## config.mk

```make
export PLATFORM = asap7
export DESIGN_NAME = fas_serial
export DESIGN_NICKNAME = d
export VERILOG_FILES = /design/src/rtl/fas_serial.sv
export SDC_FILE = /design/constraint.sdc
export NUM_CORES = 1
export LEC_CHECK = 0
export ABC_AREA = 1
export ABC_CLOCK_PERIOD_IN_PS = 357
export BUFFER_PORTS_ARGS = -buffer_cell BUFx2_ASAP7_75t_R
export CORE_MARGIN = 1
export CORE_UTILIZATION = 62
export CORNER = BC
export DETAILED_ROUTE_END_ITERATION = 6
export PLACE_DENSITY = 0.87
export REMOVE_ABC_BUFFERS = 1
export SLEW_MARGIN = 10
export SYNTH_ARGS = -nofsm -noshare
export SYNTH_HDL_FRONTEND = slang
export SYNTH_SLANG_ARGS = --single-unit
```

## constraint.sdc

```tcl
# times in ps, capacitances in fF
create_clock -name clk -period 357 [get_ports clk]
set_input_delay 53.55 -clock clk [delete_from_list [all_inputs] [get_ports clk]]
set_output_delay 53.55 -clock clk [all_outputs]
set_load 0.5 [all_outputs]
```

## src/rtl/fas_serial.sv

```systemverilog
// fas_serial: digit-serial adder/subtractor with a start/busy/done handshake.
// Each clock passes DIGIT bits of the operands through a chain of DIGIT full
// adder/subtractor stages. A carry register links one clock to the next.
// A full operation takes N = WIDTH/DIGIT RUN cycles.
//
// Ports
//   clk     in   rising-edge clock
//   rst_n   in   asynchronous active-low reset
//   start   in   request; sampled only in IDLE and DONE
//   a, b    in   WIDTH-bit operands, captured on the accepting edge
//   a_ns    in   1 = a + b, 0 = a - b, captured on the accepting edge
//   busy    out  high while the operation is running
//   done    out  one-cycle pulse when result/cout/ovf are valid
//   result  out  WIDTH-bit sum or difference, held until the next completion
//   cout    out  final carry; for subtraction 1 means a >= b (unsigned)
//   ovf     out  two's-complement overflow
module fas_serial #(
  parameter int unsigned WIDTH = 8,
  parameter int unsigned DIGIT = 1
) (
  input  logic             clk,
  input  logic             rst_n,
  input  logic             start,
  input  logic [WIDTH-1:0] a,
  input  logic [WIDTH-1:0] b,
  input  logic             a_ns,
  output logic             busy,
  output logic             done,
  output logic [WIDTH-1:0] result,
  output logic             cout,
  output logic             ovf
);

  localparam int unsigned N  = WIDTH / DIGIT;
  localparam int unsigned CW = (N > 1) ? $clog2(N) : 1;

  // Reject parameter combinations that cannot form whole digits.
  generate
    if (WIDTH < 2 || DIGIT < 1 || (WIDTH % DIGIT) != 0) begin : g_param_err
      $error("fas_serial: WIDTH must be >= 2 and a multiple of DIGIT >= 1");
    end
  endgenerate

  typedef enum logic [1:0] {
    S_IDLE = 2'd0,
    S_RUN  = 2'd1,
    S_DONE = 2'd2
  } state_t;

  state_t state;
  state_t state_nxt;

  logic accept_c;
  logic step_c;
  logic last_c;

  logic [WIDTH-1:0] a_sr;
  logic [WIDTH-1:0] b_sr;
  logic [WIDTH-1:0] r_sr;
  logic             add_q;
  logic             carry;
  logic [CW-1:0]    cnt;

  logic [DIGIT-1:0] sum_c;
  logic             c_msb_in_c;
  logic             c_out_c;
  logic [WIDTH-1:0] r_next_c;

  // State register.
  always_ff @(posedge clk or negedge rst_n) begin
    if (!rst_n) begin
      state <= S_IDLE;
    end else begin
      state <= state_nxt;
    end
  end

  // Next-state and datapath control.
  always_comb begin
    state_nxt = state;
    accept_c  = 1'b0;
    step_c    = 1'b0;
    last_c    = 1'b0;
    case (state)
      S_IDLE: begin
        if (start) begin
          accept_c  = 1'b1;
          state_nxt = S_RUN;
        end
      end
      S_RUN: begin
        step_c = 1'b1;
        if (cnt == CW'(N - 1)) begin
          last_c    = 1'b1;
          state_nxt = S_DONE;
        end
      end
      S_DONE: begin
        // start here chains straight into the next operation.
        if (start) begin
          accept_c  = 1'b1;
          state_nxt = S_RUN;
        end else begin
          state_nxt = S_IDLE;
        end
      end
      default: begin
        state_nxt = S_IDLE;
      end
    endcase
  end

  // Ripple chain of DIGIT full adder/subtractor stages for the current digit.
  // The carry into the top stage is kept aside for the overflow flag.
  always_comb begin
    logic c;
    logic bp;
    sum_c      = '0;
    c_msb_in_c = 1'b0;
    c          = carry;
    bp         = 1'b0;
    for (int i = 0; i < int'(DIGIT); i++) begin
      bp       = add_q ? b_sr[i] : ~b_sr[i];
      sum_c[i] = a_sr[i] ^ bp ^ c;
      if (i == int'(DIGIT) - 1) begin
        c_msb_in_c = c;
      end
      c = (a_sr[i] & bp) | (a_sr[i] & c) | (bp & c);
    end
    c_out_c = c;
  end

  // New sum digit enters the result shift register from the top.
  assign r_next_c = (r_sr >> DIGIT) | (WIDTH'(sum_c) << (WIDTH - DIGIT));

  // Operand/result shift registers, carry and digit counter.
  always_ff @(posedge clk or negedge rst_n) begin
    if (!rst_n) begin
      a_sr  <= '0;
      b_sr  <= '0;
      r_sr  <= '0;
      add_q <= 1'b0;
      carry <= 1'b0;
      cnt   <= '0;
    end else if (accept_c) begin
      a_sr  <= a;
      b_sr  <= b;
      r_sr  <= '0;
      add_q <= a_ns;
      carry <= ~a_ns;
      cnt   <= '0;
    end else if (step_c) begin
      a_sr  <= a_sr >> DIGIT;
      b_sr  <= b_sr >> DIGIT;
      r_sr  <= r_next_c;
      carry <= c_out_c;
      cnt   <= cnt + CW'(1);
    end
  end

  // Visible outputs change only on the final digit edge.
  always_ff @(posedge clk or negedge rst_n) begin
    if (!rst_n) begin
      result <= '0;
      cout   <= 1'b0;
      ovf    <= 1'b0;
    end else if (last_c) begin
      result <= r_next_c;
      cout   <= c_out_c;
      ovf    <= c_msb_in_c ^ c_out_c;
    end
  end

  // Handshake flags registered from the next state.
  always_ff @(posedge clk or negedge rst_n) begin
    if (!rst_n) begin
      busy <= 1'b0;
      done <= 1'b0;
    end else begin
      busy <= (state_nxt == S_RUN);
      done <= (state_nxt == S_DONE);
    end
  end

endmodule

```

# Word-level counts from Yosys, hierarchy flattened

Cells that the tools add are included.

Bits in registers: 43
Input bits: 20
Output and inout bits: 12
Word-level logic and storage cells: 52

$add $sub $neg: 1
Eq/ne operators: 5
Muxes and demuxes: 20
Bitwise logic cells: 11
Reductions and logical operators: 3

Operator list:

| operator                                                        | number |
|---|---|
| 8-bit two-way mux                                               | 6 |
| 1-bit two-way mux                                               | 9 |
| 7-bit by 8-bit bitwise OR with 8-bit output                     | 1 |
| 3-bit two-way mux                                               | 2 |
| 2-bit case mux with 3 select lines                              | 1 |
| 2-bit by 1-bit == test with 1-bit output, second input constant | 2 |
| 2-bit == test, second input constant                            | 2 |
| 2-bit two-way mux                                               | 2 |
| 3-bit by 1-bit adder with 3-bit output, second input constant   | 1 |
| 1-bit bitwise AND                                               | 3 |
| 3-bit == test, second input constant                            | 1 |
| 1-bit XOR                                                       | 3 |
| 2-bit zero test                                                 | 1 |
| 1-bit inverter                                                  | 2 |
| 1-bit bitwise OR                                                | 2 |
| 2-bit nonzero test                                              | 1 |
| 2-bit OR reduction                                              | 1 |

# Depth between registers and ports, before layout

Gate-level depths: netlist of the first run.

Depth after elaboration: 7
Mapped depth: 6

# Least setup slack after synthesis of the first run

OpenSTA, ideal clock, no wires.

Path type: reg-to-reg
From: register busy (netlist name)
To: register a_sr[4]
Library setup time: 15.1 ps
Data arrival time: 148.0 ps
Required time: 341.9 ps
Path slack: 193.9 ps
Stages on the path, launching flop included: 5
Path buffers: 1
Period minus slack after synthesis: 163.1 ps
Path through: DFFASRHQNx1 NAND2x2 BUFx2 NOR2x1 OAI21x1

RTL lines:

| item                 | line | RTL |
|---|---|---|
| end signal, assigned | 153  | `a_sr <= a_sr >> DIGIT;` |
| end, declared        | 57   | `logic [WIDTH-1:0] a_sr;` |

==> results of run 1 <==
critical path, stage by stage (launching register included):
cell and delay [ps]:
DFFASRHQNx1_ASAP7_75t_R 63, NAND2x2_ASAP7_75t_R 65, INVx4_ASAP7_75t_R 42, NOR2x2_ASAP7_75t_R 24, NAND2x1_ASAP7_75t_R 10, NAND2x1_ASAP7_75t_R 11
per-stage QoR:
| stage | power [mW] | worst slack (ps) |
|---|---|---|
| floorplan | 0.760 | 142 |
| global route | 0.961 | 104 |
| CTS | 0.928 | 121 |
| finish | 0.924 | 119 |
| global placement | 0.825 | 124 |
| detailed placement | 0.834 | 123 |
cells by family after synthesis:
family	share of synthesized area
AND/OR/NAND/NOR	0.247
buffers and inverters	0.0899
AO/OA/AOI/OAI	0.180
flip-flops	0.465
XOR/XNOR	0.00984
adder cells (fa/ha/maj)	0.00626
other	0.00134
synthesized netlist by cell type, drive strengths merged:
cell type	count
INV	43
DFFASRHQN	40
NAND2	25
NAND3	24
OAI21	21
NOR2	18
AOI21	11
BUF	10
OAI22	9
AOI22	3
AO21	2
OA21	2
FA	1
NOR3	1
TIEHI	1
XNOR2	1
XOR2	1
layer usage:
| metal | wire (um) | vias up |
|---|---|---|
| M6 | 0 | 0 |
| M3 | 234 | 99 |
| M4 | 47 | 20 |
| M7 | 0 | - |
| M5 | 19 | 0 |
| M2 | 164 | 1027 |
| M1 | - | 763 |
report_power, final:
group	internal [mW]	leakage, nW	switching, mW	total (mW)
sequential	0.272	4.49	0.0507	0.323
combinational	0.176	10.9	0.327	0.503
clock	0.0430	0.538	0.0552	0.0982
total	0.491	16.0	0.432	0.924
cells in the final DEF, fill, tap and decap left out:
master and n:
INVx1_ASAP7_75t_R 40, DFFASRHQNx1_ASAP7_75t_R 40, TIEHIx1_ASAP7_75t_R 40, BUFx2_ASAP7_75t_R 37, NAND3x1_ASAP7_75t_R 24, NAND2x1_ASAP7_75t_R 22
OAI21x1_ASAP7_75t_R 21, NOR2x1_ASAP7_75t_R 16, AOI21x1_ASAP7_75t_R 11, OAI22x1_ASAP7_75t_R 9, NAND2x2_ASAP7_75t_R 3, AOI22x1_ASAP7_75t_R 3
INVx2_ASAP7_75t_R 2, NOR2x2_ASAP7_75t_R 2, AO21x1_ASAP7_75t_R 2, OA21x2_ASAP7_75t_R 2, XNOR2x2_ASAP7_75t_R 1, INVx4_ASAP7_75t_R 1
NOR3x1_ASAP7_75t_R 1, XOR2x2_ASAP7_75t_R 1, FAx1_ASAP7_75t_R 1, INVx3_ASAP7_75t_R 1, BUFx12_ASAP7_75t_R 1, BUFx3_ASAP7_75t_R 1
final timing paths:
kind                                     start                endpoint  slack, ps
min reg2reg                r_sr[1]$_DFFE_PN0P_     r_sr[1]$_DFFE_PN0P_         38
max                             busy$_DFF_PN0_  c_msb_in_c$_DFFE_PN0P_        119
max reg2reg                     busy$_DFF_PN0_  c_msb_in_c$_DFFE_PN0P_        119
min in group asynchronous                rst_n         ovf$_DFFE_PN0P_         31
min                                       b[0]     b_sr[0]$_DFFE_PN0P_         22
max in group asynchronous                rst_n     b_sr[4]$_DFFE_PN0P_        296
sequential cells by signal, indices dropped and copies added, names as in the netlist:
name / count
cout: 1
cnt: 3
b_sr: 8
c_msb_in_c: 1
busy: 1
a_sr: 8
add_q: 1
r_sr: 7
result: 8
done: 1
ovf: 1
area by class of cell:
cell class                 instances  area (um^2)
clock buffer                       7        0.671
clock inverter                     1       0.0729
fill                             259         12.5
inverter                          43         1.95
multi-input combinational        119         14.4
sequential                        40         15.2
tap                               52         1.52
tie                               40         1.75
timing repair buffer              32         2.35
==> results.md, run 1 <==
STA:
- Subtracting the final worst setup slack from the clock period gives 238 ps.
- The post-route fraction of the period consumed by the critical path is 0.668.
- The count of endpoints failing hold in the final timing report is 0.
- The post-route setup TNS is 0 ps.
- Across all hold checks on the routed design, the worst slack comes to 21.6 ps.
- At the pin with the least slew margin, the transition time is 139 ps.
- The clock arrives with 4.06 ps of skew.
- The number of pins with negative max-slew slack in the final report is 0.
- The worst relative slew slack is 0.567.
- The maximum clock rate is 4200 MHz.
- Setup violations remaining at the end of the flow were counted as 0.
- Setup repair after global routing left no endpoint under its margin.

Hold path:
- The number of stages on the worst hold path is 3.
- The min-delay analysis places its worst path in the category input port to flip-flop.

CTS:
- The maximum number of buffers from clock root to sink is 2.
- After clock tree synthesis, the repair step resized 0 gates.
- TritonCTS built the clock tree.
- The number of buffers inserted by hold repair at cts is 0.
- The latest clock arrival within the worst-skew pair is 39 ps.
- Clock-pin slew was measured on the worst setup and hold paths at 28 ps.
- The clock drives 40 sinks.
- The number of levels in the clock H-tree is 2.
- The number of clock buffers inserted by TritonCTS is 5.
- The clock tree root buffer cell is BUFx2_ASAP7_75t_R.
- In this run the post-CTS setup repair buffer count came out at 0.

Die:
- The floorplan step defined a die boundary enclosing 85.5 um^2.
- From left edge to right edge, the die measures 9.25 um.
- The core region is 50.4 um^2.
- The die is 9.25 um tall.
- In this run the core area contains 26 standard-cell rows.
- The initial utilization of the core area, before any placement, comes to 0.646.
- Pin placement for this block handled 32 I/O pins.

Synth:
- After synthesis, the cell types taking the most area are DFFASRHQNx1_ASAP7_75t_R (47%), NAND3x1_ASAP7_75t_R (12%), OAI21x1_ASAP7_75t_R (7.5%), NAND2x1_ASAP7_75t_R (5.9%), INVx1_ASAP7_75t_R (5.4%).
- The synthesized instance count is 213.
- For this run, the register share of the synthesized area comes to 0.465.
- The count of unique library cells instantiated by Yosys is 23.
- The cell area after synthesis is 32.6 um^2.
- The number of flip-flops and latches in the synthesized netlist is 40.
- The average cell area after synthesis is 0.153 um^2.
- The number of warning messages in the yosys log is 1.
- The synthesized design spends more area on one cell type than any other, namely DFFASRHQNx1_ASAP7_75t_R.
- The portion of synthesized cell area occupied by the leading cell type is 0.465.

Detailed routing:
- Wires add up to 467 um.
- The number of DRC markers after the initial detailed-route iteration is 35.
- In this run the remaining antenna-violating nets after routing total 0.
- The DRC violation count after routing is 0.
- The post-detailed-route wirelength per cell is 1.40 um.
- For this run, the detailed router's first-pass iteration total came to 2.
- Dividing the detail-routed via count by the number of cells gives 5.72.
- Across all layers, the routed design uses 1909 vias.

Power and ir drop:
- The worst IR drop on VDD is 4.55 mV.
- For this design the ratio of total power to cell area is 24400 nW/um^2.
- The leakage dissipation is 16.0 nW.

Final layout:
- The layout cell share with drive strength beyond 1 is 0.184.
- The growth of design area from synthesis to finish is 16.4%.
- The finished layout holds 334 standard cells, fillers aside.
- At the end of the flow the core is filled with cells to 0.752.
- Once layout is done, the placed cells without fillers occupy 37.9 um^2.
- The net count of the finished layout is 302.
- The number of antenna cells inserted is 0.

Placed design:
- The placed cell area is 37.2 um^2.
- Once placement completed, the tool counted placed cells totaling 326.
- The HPWL after detailed placement is 333 um.
- At the end of routability-driven placement, the weighted congestion stood at 0.517.
- Input and output buffers added on the ports amount to 31.

Global route:
- Entering global routing, the biggest net connects 41 pins.
- The M2 usage is 0.164.
- In the global route stage, M4 resource usage came out at 0.0269.
- The most used routing layer is M2.
- For this run the aggregate overflow at the end of global routing stands at 0.
- The number of global-route vias before repair is 1880.
- Across every metal layer, demand over resource in global routing totals 0.0730.
- The first global-routing pass estimated 816 um of wire.
- The routing usage on M3 is 0.140.

Critical path:
- The kind of start point of the critical path is a flip-flop.
- The data required time at the worst endpoint is 386 ps.
- The number of cells on the worst reg-to-reg path is 5.
- The top fanout value on the critical path is 27.
- The critical path is of the flip-flop to flip-flop type.
- The kind of end point of the critical path is a flip-flop.
- Data arrives at the worst endpoint at 267 ps.

Job:
- Max-cap violations in this run came to 0.

Run status:
- The run finished with clean final reports.
No activity file was read; power rests on OpenSTA's default activity.
==> inputs of run 2 (changes only) <==
--- a/config.mk
+++ b/config.mk
@@ -6,13 +6,13 @@
 export NUM_CORES = 1
 export LEC_CHECK = 0
 export ABC_AREA = 1
-export ABC_CLOCK_PERIOD_IN_PS = 357
+export ABC_CLOCK_PERIOD_IN_PS = 245
 export BUFFER_PORTS_ARGS = -buffer_cell BUFx2_ASAP7_75t_R
 export CORE_MARGIN = 1
-export CORE_UTILIZATION = 62
+export CORE_UTILIZATION = 58
 export CORNER = BC
 export DETAILED_ROUTE_END_ITERATION = 6
-export PLACE_DENSITY = 0.87
+export PLACE_DENSITY = 0.82
 export REMOVE_ABC_BUFFERS = 1
 export SLEW_MARGIN = 10
 export SYNTH_ARGS = -nofsm -noshare
==> constraint.sdc (replaced) <==
# times in ps, capacitances in fF
create_clock -name clk -period 245 [get_ports clk]
set_input_delay 36.75 -clock clk [delete_from_list [all_inputs] [get_ports clk]]
set_output_delay 36.75 -clock clk [all_outputs]
set_load 0.5 [all_outputs]
==> run 2 against run 1 <==
Effect of this change:
- combinational power rose by 48%
- utilization fell by 4.7 points
- count of clock-buffer cells in the layout did not move
- critical endpoint is now a_sr[0]$_DFFE_PN0P_
- fmax rose by 27%
- via count rose by 2.3%
- critical path type unchanged
- final cell count rose by 1.5%
- first-iteration DRC count fell by 26%
- worst setup slack got worse by 61 ps
- sequential share of layout area fell by 0.40 points
- non-clock buffer count rose by 3
- critical path depth did not move
- die area rose by 5.4%
==> results.md, run 2 (synthesis results as in run 1) <==
Run status:
- The run finished with clean final reports.

Power and ir drop:
- The worst IR drop on VDD is 7.76 mV (+71%).
- The leakage dissipation is 16.3 nW (+2.0%).
- The areal power density over the cells is 35500 nW/um^2 (+46%).
- The overall power consumption is 1.36 mW (+47%).

CTS:
- The latest clock arrival within the worst-skew pair was 39 ps (about the same).
- The clock tree from TritonCTS is built.
- The maximum number of buffers from clock root to sink came to 2 (unchanged).
- The number of buffers inserted by hold repair at cts is 0 (unchanged).
- The clock tree root buffer cell is BUFx2_ASAP7_75t_R.
- The number of clock sinks is 40 (unchanged).
- The clock transition at the registers of the reported paths is 27 ps (about the same).
- The post-CTS setup buffer count is 0 (unchanged).
- The number of levels in the clock H-tree is 2 (unchanged).
- The post-CTS resize count is 0 (unchanged).
- The number of clock buffers inserted by TritonCTS was 5 (unchanged).

Hold path:
- The worst hold-check path type is input port to flip-flop.
- In this run the most critical hold path is launched from b[0].
- The number of stages on the worst hold path is 3 (unchanged).
- The path with the worst hold slack has its endpoint at b_sr[0]$_DFFE_PN0P_.

Final layout:
- The number of antenna cells inserted was 0 (unchanged).
- The utilization after layout is 0.705 (-0.0471).
- The final net count is 305 (+0.99%).
- The largest registers in the layout are a_sr x8, b_sr x8, result x8.
- The post-route cell area is 38.3 um^2 (+1.0%).
- The layout cell share with drive strength beyond 1 is 0.193 (+0.00859).
- In the layout the commonest cells are INVx1_ASAP7_75t_R (40), DFFASRHQNx1_ASAP7_75t_R (40), TIEHIx1_ASAP7_75t_R (40).
- The growth of design area from synthesis to finish is 17.5%.
- The filler cell count is 298 (+15%).

Die:
- The total I/O pin count is 32 (unchanged).
- The site row count is 27 (+3.8%).
- The die area came to 90.2 um^2 (+5.4%).
- The vertical extent of the die is 9.50 um (+2.7%).
- The initial core utilization is 0.600 (-0.0465).
- The area of the placeable core is 54.3 um^2 (+7.8%).
- The die width is 9.50 um (+2.7%).

Detailed routing:
- The total vias in the final route was 1953 (+2.3%).
- The aggregate routed wire length is 475 um (+1.7%).
- The sum of routed wire segments on M2 was 164 um (unchanged).
- The final antenna-violating net count came to 0 (unchanged).
- The DRC violation count after routing was 0 (unchanged).
- The routed length on M4 came to 42 um (-11%).
- The count of TritonRoute iterations in the first routing pass is 3 (+1).
- The number of DRC markers after the initial detailed-route iteration is 26 (-26%).
- The M3 wirelength from detailed routing came to 251 um (+7.3%).
- The post-detailed-route wirelength per cell came to 1.40 um (+0.21%).
- The routed via count divided by cell count is 5.76 (+0.80%).

STA:
- The post-route fraction of the period consumed by the critical path was 0.765 (+0.0977).
- The count of endpoints failing hold in the final timing report is 0 (unchanged).
- The shortest clock period the worst path allows after layout is 188 ps (-50.8 ps).
- The number of pins with negative max-slew slack in the final report was 0 (unchanged).
- The post-route setup TNS came to 0 ps (unchanged).
- The maximum clock rate is 5330 MHz (+27%).
- The count of endpoints failing setup in the final report is 0 (unchanged).
- The worst-case clock skew is 3.32 ps (-0.738 ps).
- The worst relative slew slack is 0.590 (+0.0227).
- The actual transition at the worst max-transition pin is 131 ps (-7.26 ps).
- Setup repair after global routing left no endpoint under its margin.
- The worst hold slack is 5.17 ps (-16.5 ps).

Global route:
- The global route total overflow is 0 (unchanged).
- The largest net degree at the start of global routing came to 41 (unchanged).
- The number of global-route vias before repair is 1980 (+5.3%).
- The combined global-route utilization of all metal layers is 0.0705 (-0.00254).
- The global-route wire length before repair is 812 um (-0.49%).

Critical path:
- The startpoint of the most critical register-to-register path is busy$_DFF_PN0_.
- The endpoint of the worst-slack reg-to-reg timing path is a_sr[0]$_DFFE_PN0P_.
- The data required time at the worst endpoint is 271 ps (-115 ps).
- The worst path buffer plus inverter count came to 1 (unchanged).
- Among cell families on the critical path, the largest total delay comes from simple AND/OR/NAND/NOR gates.
- The delay of the slowest cell on the worst path is 61 ps (-3 ps).
- The slowest library cell on the worst path is DFFASRHQNx1_ASAP7_75t_R.
- The kind of start point of the critical path is a flip-flop.
- The number of cells on the worst reg-to-reg path is 5 (unchanged).
- The register-to-register setup slack is 57 ps (-61 ps).
- The top fanout value on the critical path is 19 (-30%).
- The critical setup path kind is flip-flop to flip-flop.
- Among the stages of the critical path, the cell type that occurs most often is NAND2x1_ASAP7_75t_R.
- The worst setup path is captured at a flip-flop.
- The data arrival time of the worst path came to 214 ps (-54 ps).
- The signal on the critical path passes through NAND2x2 -> INVx4 -> NOR2x2 -> NAND2x1 -> NAND2x1.

Placed design:
- The routability-driven placement congestion ratio is 0.508 (-1.7%).
- The number of buffer cells added on primary ports is 31 (unchanged).
- The placed cell area is 37.6 um^2 (+1.0%).
- The post-DP HPWL came to 359 um (+8.0%).

Job:
- The number of maximum-capacitance violations came to 0 (unchanged).
## run 2: cell count changes in the layout (fill, tap and decap cells not counted)
cell	delta
BUFx3_ASAP7_75t_R	+2
BUFx6f_ASAP7_75t_R	+1
## run 2: layout make-up
type / instances / area, um^2 / area share
multi-input combinational: 119 / 14.4 / 0.377
timing repair buffer: 35 / 2.67 / 0.0697
clock inverter: 1 / 0.0729 / 0.00190
sequential: 40 / 15.2 / 0.396
tie: 40 / 1.75 / 0.0457
clock buffer: 7 / 0.671 / 0.0175
tap: 54 / 1.57 / 0.0411
inverter: 43 / 1.95 / 0.0510
## run 2: tightest hold or removal path, cell delays in order
cell and delay [ps]:
BUFx2_ASAP7_75t_R 11, AOI22x1_ASAP7_75t_R 6, NAND2x1_ASAP7_75t_R 5
## run 2: power breakdown
group / switching [mW] / total (mW) / internal (mW)
clock: 0.0809 / 0.144 / 0.0626
sequential: 0.0732 / 0.470 / 0.397
combinational: 0.481 / 0.745 / 0.264
total: 0.635 / 1.36 / 0.723
## run 2: how the worst max path moves through the flow
| stage | endpoint | depth (start not counted) | slack [ps] | startpoint |
|---|---|---|---|---|
| after floorplan | cnt[0]$_DFFE_PN0P_ | 4 | 30 | busy$_DFF_PN0_ |
| after global placement | busy$_DFF_PN0_ | 4 | 66 | cnt[0]$_DFFE_PN0P_ |
| after detailed placement | busy$_DFF_PN0_ | 4 | 64 | cnt[0]$_DFFE_PN0P_ |
| after CTS | busy$_DFF_PN0_ | 4 | 59 | cnt[0]$_DFFE_PN0P_ |
| after global routing | a_sr[0]$_DFFE_PN0P_ | 5 | 52 | busy$_DFF_PN0_ |
| final | a_sr[0]$_DFFE_PN0P_ | 5 | 57 | busy$_DFF_PN0_ |
## run 2: per-layer routing
| metal | vias up | share of wire | track usage |
|---|---|---|---|
| M4 | 19 | 0.088 | 0.0271 |
| M1 | 769 | - | - |
| M7 | - | 0 | 0 |
| M5 | 0 | 0.032 | 0.0283 |
| M3 | 86 | 0.53 | 0.154 |
| M2 | 1079 | 0.35 | 0.133 |
| M6 | 0 | 0 | 0 |
## run 2: per-stage QoR
| step | setup slack [ps] | cells |
|---|---|---|
| 2_1_floorplan | 30.1 | 242 |
| 3_3_place_gp | 65.8 | 331 |
| 3_5_place_dp | 64.0 | 331 |
| 4_1_cts | 58.6 | 339 |
| 5_1_grt | 52.2 | 339 |
| 6_report | 57.5 | 339 |
